## config.mk

```make
export PLATFORM = ihp-sg13g2
export DESIGN_NAME = hazard_ctrl
export DESIGN_NICKNAME = d
export VERILOG_FILES = /design/src/rtl/hazard_ctrl.sv
export SDC_FILE = /design/constraint.sdc
export NUM_CORES = 1
export LEC_CHECK = 0
export BUFFER_PORTS_ARGS = -buffer_cell sg13g2_buf_2
export CORE_AREA = 17 17 80 83
export DETAILED_ROUTE_END_ITERATION = 7
export DIE_AREA = 0 0 97 100
export GPL_TIMING_DRIVEN = 0
export PLACE_DENSITY = 0.38
export SYNTH_ARGS = -nofsm -noshare
export SYNTH_HDL_FRONTEND = slang
export SYNTH_SLANG_ARGS = --single-unit
```

## constraint.sdc

```tcl
create_clock -name clk -period 0.8 [get_ports clk]
set_clock_uncertainty 0.15 [all_clocks]
set_input_delay 0.08 -clock clk [delete_from_list [all_inputs] [get_ports clk]]
set_output_delay 0.08 -clock clk [all_outputs]
set_load 0.03 [all_outputs]
```

## src/rtl/hazard_ctrl.sv

```systemverilog
// Load-use / redirect interlock controller: sequences IF/ID holds, ID/EX bubbles and flushes.
// Optional perf counters are built only when HAZ_PERF_CNT_EN is defined.
module hazard_ctrl #(
    parameter int REG_W          = 3,
    parameter int LOAD_STALL_CYC = 1,
    parameter int FLUSH_CYC      = 1
) (
    input  logic             clk,
    input  logic             rst,
    input  logic             mem_busy,
    input  logic             id_valid,
    input  logic [REG_W-1:0] hdu_src1,
    input  logic [REG_W-1:0] hdu_src2,
    input  logic             src1_used,
    input  logic             src2_used,
    input  logic             ex_valid,
    input  logic             ex_is_load,
    input  logic             ex_wr_en,
    input  logic [REG_W-1:0] ex_rd,
    input  logic             ex_redirect,
    output logic             hold_pc,
    output logic             hold_ifid,
    output logic             bubble_idex,
    output logic             flush_ifid,
    output logic             flush_idex,
    output logic             freeze_all,
    output logic [1:0]       hz_state,
    output logic [15:0]      stall_count,
    output logic [15:0]      flush_count
);

    localparam logic [1:0] ST_RUN   = 2'd0;
    localparam logic [1:0] ST_STALL = 2'd1;
    localparam logic [1:0] ST_FLUSH = 2'd2;

    localparam logic [3:0] STALL_RELOAD = 4'(LOAD_STALL_CYC - 1);
    localparam logic [3:0] FLUSH_RELOAD = 4'(FLUSH_CYC - 1);

    logic [1:0] r_state;
    logic [3:0] r_cnt;

    logic       w_luh;
    logic [1:0] w_next_state;
    logic [3:0] w_next_cnt;
    logic       w_stall;
    logic       w_flush;
    logic       w_freeze;

    assign w_luh = id_valid & ex_valid & ex_is_load & ex_wr_en &
                   ((src1_used & (hdu_src1 == ex_rd)) |
                    (src2_used & (hdu_src2 == ex_rd)));

    // A redirect wins in every state: the younger instruction is dead, so a
    // pending stall or flush countdown is simply replaced by a fresh flush.
    always_comb begin
        w_next_state = r_state;
        w_next_cnt   = r_cnt;
        w_stall      = 1'b0;
        w_flush      = 1'b0;
        w_freeze     = 1'b0;
        if (mem_busy) begin
            w_freeze = 1'b1;
        end else if (ex_redirect) begin
            w_flush = 1'b1;
            if (FLUSH_CYC > 1) begin
                w_next_state = ST_FLUSH;
                w_next_cnt   = FLUSH_RELOAD;
            end else begin
                w_next_state = ST_RUN;
                w_next_cnt   = 4'd0;
            end
        end else begin
            case (r_state)
                ST_RUN: begin
                    if (w_luh) begin
                        w_stall = 1'b1;
                        if (LOAD_STALL_CYC > 1) begin
                            w_next_state = ST_STALL;
                            w_next_cnt   = STALL_RELOAD;
                        end
                    end
                end
                ST_STALL: begin
                    w_stall    = 1'b1;
                    w_next_cnt = r_cnt - 4'd1;
                    if (r_cnt == 4'd1) begin
                        w_next_state = ST_RUN;
                    end
                end
                ST_FLUSH: begin
                    w_flush    = 1'b1;
                    w_next_cnt = r_cnt - 4'd1;
                    if (r_cnt == 4'd1) begin
                        w_next_state = ST_RUN;
                    end
                end
                default: begin
                    w_next_state = ST_RUN;
                    w_next_cnt   = 4'd0;
                end
            endcase
        end
    end

    always_ff @(posedge clk or negedge rst) begin
        if (!rst) begin
            r_state <= ST_RUN;
            r_cnt   <= 4'd0;
        end else begin
            r_state <= w_next_state;
            r_cnt   <= w_next_cnt;
        end
    end

    // Controls are gated by reset so they drop the instant rst falls.
    assign hold_pc     = rst & w_stall;
    assign hold_ifid   = rst & w_stall;
    assign bubble_idex = rst & w_stall;
    assign flush_ifid  = rst & w_flush;
    assign flush_idex  = rst & w_flush;
    assign freeze_all  = rst & w_freeze;
    assign hz_state    = r_state;

`ifdef HAZ_PERF_CNT_EN
    logic [15:0] r_stall_count;
    logic [15:0] r_flush_count;

    // Only a fresh redirect counts; flush cycles of a countdown do not.
    always_ff @(posedge clk or negedge rst) begin
        if (!rst) begin
            r_stall_count <= 16'd0;
            r_flush_count <= 16'd0;
        end else begin
            if (w_stall && (r_stall_count != 16'hFFFF)) begin
                r_stall_count <= r_stall_count + 16'd1;
            end
            if (w_flush && ex_redirect && (r_flush_count != 16'hFFFF)) begin
                r_flush_count <= r_flush_count + 16'd1;
            end
        end
    end

    assign stall_count = r_stall_count;
    assign flush_count = r_flush_count;
`else
    assign stall_count = 16'd0;
    assign flush_count = 16'd0;
`endif

endmodule
```

==> impl_results.md, run 1 <==
* Status: complete, but fails checks
* Failing checks: negative setup slack
* Worst path required time at 0.57 ns
* Ports at 59
* # diodes at 0
* HPWL Detailed at 1850 um
* CLK BUF at 0
* Tmin final at 0.880 ns
* Metal4 Use GR at 0%
* Synth-to-Final Area Change at 138%
* Grt ovf at 0
* DR iter-0 viols at 5
* Initial antenna violation count at 0
* Placed insts at 110
* WP data arrival at 0.65 ns
* Final setup vio count at 3
* P_int at 93.8 uW
* Unrepaired setup endpoints after global routing: true
* Crit end category: primary output
* Antenna-violating nets left at 0
* Row cnt at 16
* Sequential cells at 0
* Vias in the first global route at 310
* Commonest non-fill, non-tap cells in the layout: buf_1, tielo, buf_2
* Initial Util at about an eighth
* CP max FO at 3
* Post-route cell area at 1070 um2
* Avg Inst Size Synth at 8.49 um2
* Final Wtd Congestion at 0.482
* # Taps at 0
* Critical path class: input pin to primary output
* PD cells at 216 nW/um2
* Top pwr grp: combinational cells
* Largest net degree at the start of global routing at 4
* Sequential power at 0 uW
* Hold Crit Class: input pin to primary output
* Worst-Margin Slew at 0.128 ns
* Final Max Slew Viols at 0
* Cts hold-fix bufs at 0
* Die X-Extent at 97 um
* Metal2 usage at 8.26%
* DR pass1 iterations at 2
* YS warnings at 1
* DP Area at around 920 um2
* Busiest metal layer after global routing: Metal2
* Grt Metal3 use at 2.58%
* Final setup margin at -0.0803 ns
* Metal2 Wirelength at 1410 um
* Startpoint Class: input pin
* Synth cell types at 7
* Final Hold Viols at 0
* Flop pwr share at 0%
* Register area at 0 um2
* Total Routing Usage GR at 2.48%
* Maximum vdd drop at approximately 1.5 mV
* DR vias at between 300 and 400
* DRC errors left at 0
* Port Buffer Count at 24
* Vias per cell at between 2 and 3
* Max_slew headroom at 94.9%
* Total power at 232 uW
* Max-fanout violation count at 0
* Leakage at roughly 0.17 uW
* Comb group at 232 uW
* Die area at a little under 10000 um2
* Die height at 100 um
* Most common cell after layout, fill and taps aside: buf_1
* Metal4 routed WL at 0 um
* Max_cap viols at 0
* Net Sw Frac at 59.5%
* Net switching power at 138 uW
* Routed wl Metal3 at between 500 and 600 um
* Maximum clock rate at 1.14 GHz
* First-pass GRT wire length at 2540 um
* Logic pwr share at about 100%
* Share of layout cells above drive strength 1 at a little over a quarter
* Final period util at 110%
* Nets at 132
* Core Area at 3770 um2
* Synthesized instance count at 53
* Routed length per instance at 17.9 um
* Post-synthesis sequential area ratio at 0%
* Final Util at 28.4%
* Fin cells at roughly 110
* Post-synthesis cell area at 450 um2
* Total routed wirelength at 1980 um
* Setup TNS at -0.199 ns
## per-stage QoR
step,hold slack (ns),setup slack [ns]
final,0.237,-0.0803
after global routing,0.251,-0.141
after CTS,0.247,-0.0847
after detailed placement,0.245,-0.144
after global placement,0.240,-0.142
after floorplan,0.112,-0.0676
## power by group through the flow
| stage | Sequential (uW) | Combinational, uW | Clock, uW |
|---|---|---|---|
| 2_1_floorplan | 0 | 154 | 0 |
| 3_3_place_gp | 0 | 193 | 0 |
| 3_5_place_dp | 0 | 193 | 0 |
| 4_1_cts | 0 | 208 | 0 |
| 5_1_grt | 0 | 248 | 0 |
## worst paths after layout
| check | start | end | slack, ns | cells past startpoint |
|---|---|---|---|---|
| setup / recovery | ex_rd[2] | hold_ifid | -0.08 | 6 |
| hold / removal | rst | freeze_all | 0.24 | 3 |
## layout make-up
| type | count | area, um2 |
|---|---|---|
| buffer | 37 | 274 |
| timing repair buffer | 25 | 363 |
| tie | 34 | 247 |
| fill | 275 | 2700 |
| multi-input combinational | 15 | 187 |
## kinds of logic (layout without fill, tap and decap cells)
family,count (synthesis),count (layout),share of synthesized area (%)
buffers and inverters,37,62,59.7
AND/OR/NAND/NOR,8,8,17.3
XOR/XNOR,6,6,19.4
other,1,34,1.61
AO/OA/AOI/OAI,1,1,2.02
## what timing repair did
action / CTS / global route
endpoints found under the setup margin: 3 / 3
pin swaps: 6 / 2
endpoints found under the hold margin: 0 / 0
resized for setup: 9 / 6
setup buffers: 0 / 1
## synthesized netlist by cell type
cell type  instances  share of area [%]
buf_1             37                 60
xnor2_1            6                 19
and2_1             3                6.0
nand4_1            3                7.3
nor2b_1            2                4.0
a21oi_1            1                2.0
tielo              1                1.6
## worst max-delay path, stage by stage
cell	delay (ns)
buf_2	0.07
xnor2_1	0.09
nand4_1	0.14
a21oi_2	0.10
buf_2	0.10
buf_8	0.08
## per-layer routing
metal   up-vias  share of wire [%]
Metal1      210                  -
Metal2      101                 71
Metal3        0                 29
Metal4        0                  0
Metal5        -                  0
Note: power is estimated with default switching activity, not from simulation.
==> run 2: changes to the inputs <==
--- a/config.mk
+++ b/config.mk
@@ -10,7 +10,6 @@
 export DETAILED_ROUTE_END_ITERATION = 7
 export DIE_AREA = 0 0 97 100
 export GPL_TIMING_DRIVEN = 0
-export PLACE_DENSITY = 0.38
 export SYNTH_ARGS = -nofsm -noshare
 export SYNTH_HDL_FRONTEND = slang
 export SYNTH_SLANG_ARGS = --single-unit
==> impl_results.md, run 2 (synthesis results as in run 1) <==
* Unrepaired setup endpoints after global routing: true
* CP Buf/Inv Count at 3
* Die X-Extent at 97 um
* Vias per cell at 2.73
* CP max FO at 3
* First-pass GRT wire length at 2560 um
* Critical path class: input pin to primary output
* Comb group at 222 uW
* Final period util at 111%
* Net Sw Frac at 61.1%
* Tmin final at roughly 0.9 ns
* Routed length per instance at 17.4 um
* DR pass1 iterations at 2
* Slowest Stage Delay on Critical Path at 0.15 ns
* Register area at 0 um2
* CLK BUF at 0
* Sequential cells at 0
* Worst path required time at about 0.57 ns
* Startpoint Class: input pin
* Total Routing Usage GR at between 2 and 2.5%
* # diodes at 0
* HPWL Detailed at about 1800 um
* Metal4 routed WL at 0 um
* Worst-Margin Slew at around 0.12 ns
* Commonest non-fill, non-tap cells in the layout: buf_1, tielo, buf_2
* DR vias at roughly 300
* Logic pwr share at 99.9%
* Worst Hold Path Cells at 3
* Flop pwr share at 0%
* Row cnt at 16
* Failing checks: negative setup slack
* Routed wl Metal3 at 747 um
* Total routed wirelength at approximately 1900 um
* P_int at 86.1 uW
* Largest net degree at the start of global routing at 4
* Most common cell after layout, fill and taps aside: buf_1
* DR iter-0 viols at 3
* PD cells at around 210 nW/um2
* Synth-to-Final Area Change at 134%
* Multi-input gate area at ~180 um2
* Ports at 59
* Final Max Slew Viols at 0
* Share of layout cells above drive strength 1 at 26.1%
* Crit path depth at 6
* Max_cap viols at 0
* Final Hold Viols at 0
* Final setup vio count at 3
* Die area at 9700 um2
* WP data arrival at 0.66 ns
* Maximum clock rate at between 1 and 1.5 GHz
* Critical path, cell by cell: buf_8, xnor2_1, nand4_1, a21oi_2, buf_2, buf_8
* Leakage at between 0.15 and 0.2 uW
* Nets at 132
* Crit end category: primary output
* Antenna-violating nets left at 0
* # Taps at 0
* Max_slew headroom at 95.3%
* DRC errors left at 0
* Net switching power at 136 uW
* Fin cells at 111
* Fillers at ~280
* Largest delay contributor family on the critical path: buffers and inverters
* Core Area at about 3800 um2
* Final Util at 27.9%
* Metal2 Wirelength at ~1200 um
* Final Wtd Congestion at about 0.54
* Status: complete, but fails checks
* Die height at about 100 um
* Initial antenna violation count at 0
* Initial Util at a little under an eighth
* Cts hold-fix bufs at 0
* Final setup margin at -0.0870 ns
* Grt ovf at 0
* Port Buffer Count at 24
* Hold Crit Class: input pin to primary output
* Worst path slowest cell: nand4_1
* Max-fanout violation count at 0
* Maximum vdd drop at 0.617 mV
* Top pwr grp: combinational cells
* Sequential power at 0 uW
* Placed insts at between 100 and 150
* Vias in the first global route at between 300 and 400
* CP most frequent cell: buf_8
[run 2: changes by cell type in the layout (fill, tap and decap cells not counted)]
cell     change
buf_2        +1
buf_8        -1
nor2b_1      +1
nor2b_2      -1
[run 2: area by class of cell]
| type | instances | share of cell area (%) |
|---|---|---|
| Timing Repair Buffer | 25 | 33.3 |
| Multi-Input combinational cell | 15 | 17.4 |
| Buffer | 37 | 25.9 |
| Tie cell | 34 | 23.4 |
[run 2: worst paths after layout]
| path | start | endpoint | slack, ns |
|---|---|---|---|
| setup / recovery | hdu_src2[0] | hold_ifid | -0.09 |
| hold / removal | rst | freeze_all | 0.24 |
[run 2: power by group through the flow]
stage	Sequential [uW]	Clock (uW)	Combinational [uW]
after floorplan	0	0	154
after global placement	0	0	192
after detailed placement	0	0	193
after CTS	0	0	209
after global routing	0	0	239
[run 2: layer usage]
metal	GRT usage, %	share of wire [%]
Metal3	3.49	39
Metal5	0	0
Metal4	0	0
Metal2	6.87	61
[run 2: metrics by stage]
stage | hold slack [ns] | power [uW] | setup TNS [ns] | area (um2) | setup slack [ns]
after floorplan | 0.112 | 154 | -0.135 | 699 | -0.0676
after global placement | 0.240 | 192 | -0.321 | 916 | -0.128
after detailed placement | 0.239 | 193 | -0.324 | 916 | -0.129
after CTS | 0.239 | 209 | -0.231 | 1040 | -0.0779
after global routing | 0.247 | 239 | -0.358 | 1050 | -0.123
final | 0.237 | 222 | -0.251 | 1050 | -0.0870
[run 2: what timing repair did]
action | CTS | global route
setup endpoints to repair | 3 | 3
resized for setup | 11 | 1
pin swaps | 6 | 1
setup buffers | 1 | 0
==> run 3: changes to the inputs <==
--- a/config.mk
+++ b/config.mk
@@ -10,6 +10,7 @@
 export DETAILED_ROUTE_END_ITERATION = 7
 export DIE_AREA = 0 0 97 100
 export GPL_TIMING_DRIVEN = 0
+export PLACE_DENSITY_LB_ADDON = 0.1
 export SYNTH_ARGS = -nofsm -noshare
 export SYNTH_HDL_FRONTEND = slang
 export SYNTH_SLANG_ARGS = --single-unit
==> impl_results.md, run 3 (synthesis results as in run 1) <==
* Status: complete, but fails checks
* Failing checks: negative setup slack
* Maximum clock rate at 1.12 GHz
* Port Buffer Count at 24
* Grt ovf at 0
* Register area at 0 um2
* Final setup margin at -0.0958 ns
* Final Wtd Congestion at 0.479
* Leakage at 0.176 uW
* Routed length per instance at 18.2 um
* # Taps at 0
* DR pass1 iterations at 3
* P_int at approximately 87 uW
* Total Routing Usage GR at approximately 2.5%
* Final Max Slew Viols at 0
* Initial antenna violation count at 0
* Tmin final at 0.896 ns
* Vias per cell at between 2 and 3
* DRC errors left at 0
* Final period util at 112%
* # diodes at 0
* Net Sw Frac at 61.0%
* Post-Place Setup Slack at -0.135 ns
* Die X-Extent at 97 um
* Fillers at around 280
* Flop pwr share at 0%
* Crit path capture: hold_pc
* Most common cell after layout, fill and taps aside: buf_1
* Total routed wirelength at about 2000 um
* Hold slack final at 0.237 ns
* Max_slew headroom at approximately 95%
* Busiest metal layer after global routing: Metal2
* Metal4 Use GR at 0%
* Worst Setup SP: ex_rd[0]
* Largest net degree at the start of global routing at 4
* Commonest non-fill, non-tap cells in the layout: buf_1, tielo, buf_2
* Max_cap viols at 0
* Hold Crit Class: input pin to primary output
* Die area at 9700 um2
* Final Hold Viols at 0
* Final setup vio count at 3
* Unrepaired setup endpoints after global routing: true
* Core Area at 3770 um2
* Top pwr grp: combinational cells
* Startpoint Class: input pin
* Sequential cells at 0
* Metal2 usage at around 8.4%
* Cts hold-fix bufs at 0
* First-pass GRT wire length at between 2000 and 3000 um
* DR iter-0 viols at 26
* Initial Util at roughly an eighth
* Synth-to-Final Area Change at 135%
* Multi-input gate area at 183 um2
* Max-fanout violation count at 0
* Die height at roughly 100 um
* Net switching power at around 140 uW
* Worst-Margin Slew at 0.122 ns
* WP data arrival at ~0.67 ns
* PD cells at 211 nW/um2
* DR vias at 311
* Worst path required time at 0.57 ns
* Maximum vdd drop at roughly 0.98 mV
* Sequential power at 0 uW
* Ports at 59
* CLK BUF at 0
* Share of layout cells above drive strength 1 at 26.1%
* Nets at 132
* Comb group at 224 uW
* Antenna-violating nets left at 0
* Logic pwr share at 99.9%
* Row cnt at 16
* Crit end category: primary output
* Vias in the first global route at 323
* Grt Metal3 use at 2.66%
* Critical path class: input pin to primary output
* CP max FO at 3
[run 3: changes by cell type in the layout (fill, tap and decap cells not counted)]
cell    before  now
buf_8        6    4
buf_2       20   21
buf_16       1    2
[run 3: power groups by stage]
stage               logic [uW]  clock network, uW  registers, uW
floorplan                  154                  0              0
global placement           193                  0              0
detailed placement         193                  0              0
CTS                        203                  0              0
global route               241                  0              0
[run 3: metal layers]
| layer | vias to the layer above | wire length [um] |
|---|---|---|
| Metal5 | - | 0 |
| Metal4 | 0 | 0 |
| Metal3 | 0 | 540 |
| Metal2 | 101 | 1480 |
| Metal1 | 210 | - |
[run 3: final cells by class]
type / instances / area share (%)
multi-input combinational: 15 / 17.3
buffer: 37 / 25.7
tie: 34 / 23.3
timing repair buffer: 25 / 33.7
[run 3: how the worst min path moves through the flow]
stage	end	slack (ns)	from	cells past startpoint
final	freeze_all	0.24	rst	3
after global routing	freeze_all	0.25	rst	3
after CTS	freeze_all	0.24	rst	3
after detailed placement	freeze_all	0.24	rst	3
after global placement	freeze_all	0.24	rst	3
after floorplan	bubble_idex	0.11	ex_is_load	2
[run 3: stage by stage]
| step | utilization [%] | instance area, um2 | setup TNS, ns | instances | total power (uW) |
|---|---|---|---|---|---|
| after floorplan | - | 699 | -0.135 | 86 | 154 |
| after global placement | 24.3 | 916 | -0.343 | 110 | 193 |
| after detailed placement | 24.3 | 916 | -0.344 | 110 | 193 |
| after CTS | 26.7 | 1010 | -0.306 | 111 | 203 |
| after global routing | 28.1 | 1060 | -0.421 | 111 | 241 |
| final | 28.1 | 1060 | -0.275 | 111 | 224 |
[run 3: repair_timing]
action	CTS	global route
gates cloned	0	0
setup endpoints to repair	3	3
setup buffers	1	0
gates resized for setup	9	3
pin swaps	6	5
[run 3: worst max-delay path, cell delays in order]
cell	delay, ns
buf_16	0.06
xnor2_1	0.09
nand4_1	0.15
a21oi_2	0.11
buf_2	0.10
buf_8	0.08
